--- src/rtl/mmr_initiator.sv ---
// mmr_initiator: bus initiator for the strobe/rw/addr/data register bus.
// Takes one command (single access or incrementing burst) over req_valid/
// req_ready, drives strobe cycles on the bus and returns one response per
// read word, or a single ack per write command, over rsp_valid/rsp_ready.
// Ports:
//   clk, reset_n             clock, synchronous active-low reset
//   req_valid/req_ready      command handshake
//   req_rw/addr/data/len     command fields (burst = req_len+1 words)
//   strobe, rw, addr, d_out  register bus outputs (all registered)
//   d_in                     registered read data from the responders
//   rsp_valid/rsp_ready      response handshake
//   rsp_data, rsp_last       read word (0 for write ack), final-response flag
//   busy                     high whenever the FSM is not idle
module mmr_initiator #(
  parameter int ABITS = 32,
  parameter int PBITS = 32,
  parameter int LBITS = 4,
  parameter int ASTEP = 1
) (
  input  logic             clk,
  input  logic             reset_n,
  input  logic             req_valid,
  output logic             req_ready,
  input  logic             req_rw,
  input  logic [ABITS-1:0] req_addr,
  input  logic [PBITS-1:0] req_data,
  input  logic [LBITS-1:0] req_len,
  output logic             strobe,
  output logic             rw,
  output logic [ABITS-1:0] addr,
  output logic [PBITS-1:0] d_out,
  input  logic [PBITS-1:0] d_in,
  output logic             rsp_valid,
  input  logic             rsp_ready,
  output logic [PBITS-1:0] rsp_data,
  output logic             rsp_last,
  output logic             busy
);

  typedef enum logic [1:0] {IDLE, ISSUE, CAPTURE, RESP} state_t;

  localparam logic [ABITS-1:0] STEP = ABITS'(ASTEP);

  state_t             state_q, state_d;
  logic               strobe_q, strobe_d;
  logic               rw_q, rw_d;
  logic [ABITS-1:0]   addr_q, addr_d;
  logic [PBITS-1:0]   dout_q, dout_d;
  logic [LBITS-1:0]   rem_q, rem_d;
  logic               rsp_valid_q, rsp_valid_d;
  logic [PBITS-1:0]   rsp_data_q, rsp_data_d;
  logic               rsp_last_q, rsp_last_d;

  // State register
  always_ff @(posedge clk) begin
    if (!reset_n) state_q <= IDLE;
    else          state_q <= state_d;
  end

  // Next-state logic
  always_comb begin
    state_d = state_q;
    unique case (state_q)
      IDLE:    if (req_valid) state_d = ISSUE;
      ISSUE:   if (!rw_q) state_d = CAPTURE;
               else if (rem_q == '0) state_d = RESP;
      CAPTURE: state_d = RESP;
      RESP:    if (rsp_ready) state_d = rsp_last_q ? IDLE : ISSUE;
      default: state_d = IDLE;
    endcase
  end

  // Output / datapath next values. strobe and rsp_valid are registered
  // decodes of the next state so they line up exactly with ISSUE and RESP.
  always_comb begin
    rw_d       = rw_q;
    addr_d     = addr_q;
    dout_d     = dout_q;
    rem_d      = rem_q;
    rsp_data_d = rsp_data_q;
    rsp_last_d = rsp_last_q;
    unique case (state_q)
      IDLE: if (req_valid) begin
        rw_d   = req_rw;
        addr_d = req_addr;
        dout_d = req_data;
        rem_d  = req_len;
      end
      ISSUE: if (rw_q) begin
        if (rem_q != '0) begin
          // write bursts strobe back-to-back; advance in place
          addr_d = addr_q + STEP;
          rem_d  = rem_q - LBITS'(1);
        end else begin
          rsp_data_d = '0;
          rsp_last_d = 1'b1;
        end
      end
      CAPTURE: begin
        // d_in is the responders' registered answer to last cycle's strobe
        rsp_data_d = d_in;
        rsp_last_d = (rem_q == '0);
      end
      RESP: if (rsp_ready && !rsp_last_q) begin
        addr_d = addr_q + STEP;
        rem_d  = rem_q - LBITS'(1);
      end
      default: ;
    endcase
    strobe_d    = (state_d == ISSUE);
    rsp_valid_d = (state_d == RESP);
  end

  always_ff @(posedge clk) begin
    if (!reset_n) begin
      strobe_q    <= 1'b0;
      rw_q        <= 1'b0;
      addr_q      <= '0;
      dout_q      <= '0;
      rem_q       <= '0;
      rsp_valid_q <= 1'b0;
      rsp_data_q  <= '0;
      rsp_last_q  <= 1'b0;
    end else begin
      strobe_q    <= strobe_d;
      rw_q        <= rw_d;
      addr_q      <= addr_d;
      dout_q      <= dout_d;
      rem_q       <= rem_d;
      rsp_valid_q <= rsp_valid_d;
      rsp_data_q  <= rsp_data_d;
      rsp_last_q  <= rsp_last_d;
    end
  end

  assign req_ready = (state_q == IDLE) && reset_n;
  assign busy      = (state_q != IDLE);
  assign strobe    = strobe_q;
  assign rw        = rw_q;
  assign addr      = addr_q;
  assign d_out     = dout_q;
  assign rsp_valid = rsp_valid_q;
  assign rsp_data  = rsp_data_q;
  assign rsp_last  = rsp_last_q;

endmodule

--- config.mk ---
export PLATFORM = ihp-sg13g2
export DESIGN_NAME = mmr_initiator
export DESIGN_NICKNAME = d
export VERILOG_FILES = /design/src/rtl/mmr_initiator.sv
export SDC_FILE = /design/constraint.sdc
export NUM_CORES = 1
export LEC_CHECK = 0
export ABC_AREA = 1
export BUFFER_PORTS_ARGS = -buffer_cell sg13g2_buf_2
export CAP_MARGIN = 20
export CORE_MARGIN = 20
export CORE_UTILIZATION = 55
export CTS_CLUSTER_SIZE = 5
export DETAILED_ROUTE_END_ITERATION = 16
export PLACE_DENSITY_LB_ADDON = 0.15
export SLEW_MARGIN = 20
export SYNTH_ARGS = -nofsm -noshare
export SYNTH_HDL_FRONTEND = slang
export SYNTH_SLANG_ARGS = --single-unit
--- constraint.sdc ---
create_clock -name clk -period 5.3 [get_ports clk]
set_input_delay 1.06 -clock clk [delete_from_list [all_inputs] [get_ports clk]]
set_output_delay 1.06 -clock clk [all_outputs]
set_load 0.005 [all_outputs]
==> results of run 1 <==
==> how the worst max path moves through the flow <==
stage / start / to / slack, ns / depth (start not counted)
6_report: addr[1] / addr[29] / 2.41 / 15
5_1_grt: addr[1] / addr[31] / 2.05 / 17
4_1_cts: addr[1] / addr[29] / 2.43 / 15
3_5_place_dp: addr[1] / addr[29] / 2.44 / 15
3_3_place_gp: addr[1] / addr[29] / 2.59 / 15
2_1_floorplan: reset_n / req_ready / 2.72 / 5
==> critical path, cell delays in order (launching register included) <==
cell and delay [ns]:
dfrbpq_1 0.21, nand2_2 0.09, nor3_2 0.11, nand4_1 0.20, nor3_2 0.13, nand4_1 0.23
nor3_2 0.16, nand4_1 0.26, nor3_2 0.20, nand3_1 0.22, nor3_2 0.21, nand3_1 0.27
or2_2 0.21, xnor2_1 0.10, o21ai_1 0.10, a21oi_1 0.07
==> layout make-up <==
class / count / area share, %
timing repair buffer: 261 / 18.3
multi-input combinational: 356 / 26.7
inverter: 76 / 3.36
clock inverter: 6 / 0.264
sequential: 106 / 42.0
clock buffer: 17 / 3.17
tie: 106 / 6.22
==> registers in the layout, summed over array words and instances (netlist names) <==
name       flops
addr          32
d_out         32
rsp_data      32
rem_q          4
state_q        2
rsp_last       1
rsp_valid      1
rw             1
strobe         1
==> metrics by stage <==
stage	instances	util (%)	worst slack, ns
after floorplan	686	-	2.72
after global placement	905	73.9	2.59
after detailed placement	905	73.9	2.44
after CTS	928	76.5	2.43
after global routing	928	76.5	2.05
final	928	76.5	2.41
==> routing by layer <==
layer	GRT usage, %	wire length (um)	vias to the layer above
Metal5	0	31	-
Metal4	0.367	835	2
Metal3	14.8	9090	143
Metal2	26.5	11800	2164
Metal1	-	-	2614
==> synth_stat cells <==
cell type        n  area (sq um)
xnor2_1          8           116
a22oi_1         34           369
a21oi_2          1          14.5
dfrbpq_1       106          5190
inv_1           75           408
and2_1           1          9.07
or2_2            1          10.9
nand3_1          8          72.6
buf_8            2          47.2
nor2_1          51           370
a221oi_1         7           102
nor2b_1          5          45.4
buf_4            4          58.1
nand2_1         43           312
tiehi            1          7.26
nand2_2          1          10.9
a21oi_1         83           753
a21o_1          12           152
o21ai_1         75           680
nand4_1          3          32.7
nor3_1           5          45.4
dlygate4sd2_1    1          14.5
nand2b_1        12           109
buf_2            2          18.1
buf_1           33           240
nor3_2           6          98.0
inv_2            1          7.26
==> report_power, final <==
part | switching, mW | total, mW | internal, mW
Combinational | 0.218 | 0.380 | 0.162
Clock | 0.190 | 0.422 | 0.231
Sequential | 0.0529 | 1.28 | 1.23
Total | 0.461 | 2.08 | 1.62
==> logic make-up after synthesis <==
group                     count (synthesis)  share of synthesized area [%]
AOI/OAI and AO/OA                       212                           22.3
xor gates and xnor gates                  8                           1.25
buffers and inverters                   118                           8.53
DFF                                     106                           55.9
other                                     1                         0.0781
and+or+nand+nor                         136                           12.0
==> results.md, run 1 <==
- Commonest non-fill, non-tap cell in the layout: buf_2
- Antenna cell count: 0
- Post_cts resized: 0
- IO Count: 207
- Synthesized area: 9300 sq um
- Starting Density: 57.5%
- Final min period: 2.89 ns
- Tcrit/Tclk final: 54.6%
- Die Ht: 170 um
- Sequential fraction of the synthesis area: 55.9%
- Total power: 2.08 mW
- Share of cells above drive strength 1: 25.1%
- Crit Path Class: register to register
- Hold path cells: 2
- Reg2reg path depth: 15
- Clock Skews: 0.00502 ns
- Port buffer count: 206
- Max-fanout violation count: 1
- Drt first pass iters: 4
- PwrDens: 168 nW/um^2
- DR vias/cell: 5.30
- Setup Fix Bufs, Post-CTS: 0
- Failing checks: max-fanout violations
- RSZ-0062 raised after global routing: false
- Most frequent cells in the layout: buf_2 (206), dfrbpq_1 (106), tiehi (106)
- Die W: 170 um
- Final setup TNS: 0 ns
- Headroom to the max-slew limit: 89.8%
- Fin nets: 1029
- CTS clk-pin slew, worst paths: 0.04 ns
- Post-route cell area: 12400 sq um
- R2r startpoint: addr[1]
- H-Tree Depth: 4
- Slew @ Worst Pin: 0.256 ns
- Seq cells post-synth: 106
- Routed Antenna Nets: 0
- Max_cap viols: 0
- Hold Slack: 0.315 ns
- CP Launch Type: register
- Initial antenna violation count: 0
- Largest net degree at the start of global routing: 17
- CTS tree: done
- GRT overflow: 0
- CTS root buffer: buf_4
- Placer Congestion: 0.591
- Cell count after synthesis: 581
- Status: finished, violations left
- Hold Path Origin: rsp_data[25]
- FF-to-FF End: addr[29]
- Avg Cell Area, Syn: 16.0 sq um
- # rows: 33
- Via Count: 4923
- Total core area: 16200 sq um
- Yosys cell types: 27
- Area occupied by registers: 5190 sq um
- Residual DRC count: 0
- # setup viols final: 0
- Num CTS Buffers: 17
- CP Capture Type: register
- Die footprint: 28900 sq um
- Multi-input gate area: 3300 sq um
- Tap Cells: 0
- # clock sinks: 106
- Worst path arrival time: 3.10 ns
- First-pass GRT wire length: 32800 um
- Wire per inst: 23.4 um
- Vias in the first global route: 4973
- Worst path required time: 5.51 ns
- GRT Overall Usage: 10.0%
- CTS Hold Buffers Added: 0
- Dpl hpwl: 18100 um
- DP Area: 11900 sq um
- Highest Clock Rate: 346 MHz
- Clock buffer depth: 2
- Synth warnings: 1
- Setup slack, reg-to-reg: 2.41 ns
- Worst vdd ir: 4.29 mV
- Fin. max-slew vios: 0
- Largest fanout on the critical path: 6
- Routed wire length: 21800 um
- Worst-Skew Late Latency: 0.33 ns
- Leakage: 305 nW
- Area grow syn2layout: 33.1%
- Fill count: 740
- Hold Fails Final Rpt: 0
- Min-delay worst type: register to register
- WHS Endpoint: rsp_data[25]
- Iter 0 DRT Violations: 246
(Power assumes the default switching activity.)
==> run 2, diff against run 1 <==
Settings changed: CORE_UTILIZATION 55 to 51.
Clock period 5.3 ns to 2.9 ns, I/O delays scaled along.
==> run 2 against run 1 <==
Net effect: the flow still finishes with violations (max-fanout violations); critical path depth grew 2; routed wire length is 1.1% lower; critical endpoint is now addr[30]; global-route usage shrank 0.74 points; combinational power up 81%; setup slack got worse by 2.1 ns; cell count up 0.75%; clock skew barely moved; hold slack got worse by 0.00098 ns; register-to-register slack got worse by 2.1 ns; first-iteration DRC count shrank 17%; fmax up 11%.
==> results.md, run 2 (synthesis gave the netlist of run 1 again) <==
- CTS clk-pin slew, worst paths: 0.04 ns (about the same)
- CP top delay family: simple AND/OR/NAND/NOR gates
- GRT overflow: 0 (unchanged)
- Fin nets: 1036 (+0.68%)
- Num CTS Buffers: 17 (unchanged)
- Status: finished, violations left
- Headroom to the max-slew limit: 88.6% (-1.2 points)
- Die footprint: 30600 sq um (+6.0%)
- Routed Antenna Nets: 0 (unchanged)
- Largest net degree at the start of global routing: 17 (unchanged)
- CTS tree: done
- Initial antenna violation count: 0 (unchanged)
- Fill count: 919 (+24%)
- Port buffer count: 206 (unchanged)
- Dpl hpwl: 18000 um (-0.63%)
- Routed wire length: 21500 um (-1.1%)
- CP Buf/Inv Count: 1 (+1)
- CP Depth: 17 (+2)
- # rows: 35 (+6.1%)
- Max incr delay on CP: 0.21 ns (-0.06 ns)
- Post_cts resized: 0 (unchanged)
- Critical-path cell list: nand2_2 > nor3_2 > nand4_1 > nor3_2 > nand4_1 > nor3_2 > nand4_1 > nor3_2 > nand3_1 > nor3_2 > nand3_1 > buf_4 > nor3_2 > nand2b_1 > nand3_1 > nand2b_1 > a21oi_1
- Failing checks: max-fanout violations
- Max_cap viols: 0 (unchanged)
- Final min period: 2.60 ns (-0.295 ns)
- Iter 0 DRT Violations: 205 (-17%)
- Setup Fix Bufs, Post-CTS: 0 (unchanged)
- Worst-Skew Late Latency: 0.34 ns (about the same)
- # setup viols final: 0 (unchanged)
- CP Launch Type: register
- CP max-delay cell: dfrbpq_1
- Die W: 175 um (+2.9%)
- Worst vdd ir: 5.65 mV (+32%)
- Reg2reg path depth: 17 (+2)
- Hold Fails Final Rpt: 0 (unchanged)
- Setup slack, reg-to-reg: 0.30 ns (-2.11 ns)
- Highest Clock Rate: 385 MHz (+11%)
- Residual DRC count: 0 (unchanged)
- Worst path required time: 3.11 ns (-2.40 ns)
- Drt first pass iters: 4 (unchanged)
- CTS Hold Buffers Added: 0 (unchanged)
- Crit Path Class: register to register
- Core Util, Final: 69.9% (-6.6 points)
- IO Count: 207 (unchanged)
- Via Count: 4819 (-2.1%)
- DR vias/cell: 5.15 (-2.8%)
- DP Area: 12000 sq um (+0.12%)
- Area grow syn2layout: 33.7%
- Clock Skews: 0.00484 ns (-0.000180 ns)
- Tcrit/Tclk final: 89.6% (+35 points)
- Antenna cell count: 0 (unchanged)
- Hold path cells: 2 (unchanged)
- PwrDens: 305 nW/um^2 (+81%)
- Share of cells above drive strength 1: 25.0% (-0.081 points)
- Vias in the first global route: 4949 (-0.48%)
- Most frequent CP cell: nor3_2
- Starting Density: 52.3% (-5.2 points)
- Post-route cell area: 12400 sq um (+0.47%)
- Leakage: 393 nW (+29%)
- Fin. max-slew vios: 0 (unchanged)
- GRT Overall Usage: 9.31% (-0.74 points)
- Most frequent cells in the layout: buf_2 (206), dfrbpq_1 (106), tiehi (106)
- H-Tree Depth: 4 (unchanged)
- First-pass GRT wire length: 32700 um (-0.46%)
- Largest fanout on the critical path: 6 (unchanged)
- # clock sinks: 106 (unchanged)
- Total core area: 17800 sq um (+10%)
- Clock buffer depth: 2 (unchanged)
- CTS root buffer: buf_4
- Tap Cells: 0 (unchanged)
- Min-delay worst type: register to register
- Placer Congestion: 0.589 (-0.20%)
- Worst path arrival time: 2.81 ns (-0.29 ns)
- CP Capture Type: register
- Commonest non-fill, non-tap cell in the layout: buf_2
- Wire per inst: 23.0 um (-1.8%)
- Max-fanout violation count: 1 (unchanged)
- Die Ht: 175 um (+2.9%)
- Slew @ Worst Pin: 0.285 ns (+0.0289 ns)
## run 2: cell count changes in the layout (fill, tap and decap cells not counted), sizes merged
cell / delta
buf: +7
## run 2: power breakdown
part / switching [mW] / internal (mW)
Clock: 0.348 / 0.423
Combinational: 0.389 / 0.297
Sequential: 0.0964 / 2.24
## run 2: routing by layer
metal   wire, um  up-vias  GRT usage (%)
Metal1         -     2629              -
Metal2     12000     2138           24.3
Metal3      9220       50           14.2
Metal4       281        2              0
Metal5         1        -              0
## run 2: worst reg2reg max path: stages, from the launching register on
cell,delay (ns)
dfrbpq_1,0.21
nand2_2,0.09
nor3_2,0.11
nand4_1,0.19
nor3_2,0.12
nand4_1,0.20
nor3_2,0.18
nand4_1,0.18
nor3_2,0.15
nand3_1,0.19
nor3_2,0.20
nand3_1,0.15
buf_4,0.11
nor3_2,0.11
nand2b_1,0.10
nand3_1,0.07
nand2b_1,0.05
a21oi_1,0.06
## run 2: final timing paths
kind,from,to
max,addr[1],addr[30]
min,rem_q[2],rem_q[2]
max reg2reg,addr[1],addr[30]
min reg2reg,rem_q[2],rem_q[2]
## run 2: cell type report
type / instances / area, sq um / area share, %
clock buffer: 17 / 392 / 3.15
clock inverter: 6 / 32.7 / 0.263
inverter: 76 / 415 / 3.34
multi-input combinational: 356 / 3300 / 26.6
sequential: 106 / 5190 / 41.8
tie: 106 / 769 / 6.19
timing repair buffer: 268 / 2330 / 18.7
## run 2: stage by stage
step	power (mW)	worst slack [ns]	std cells	hold WS (ns)	setup TNS [ns]
2_1_floorplan	2.73	0.545	686	0.283	0
3_3_place_gp	3.03	0.273	907	0.295	0
3_5_place_dp	3.05	0.187	907	0.304	0
4_1_cts	3.83	0.180	930	0.315	0
5_1_grt	3.97	-0.0219	935	0.330	-0.0388
6_report	3.80	0.301	935	0.314	0
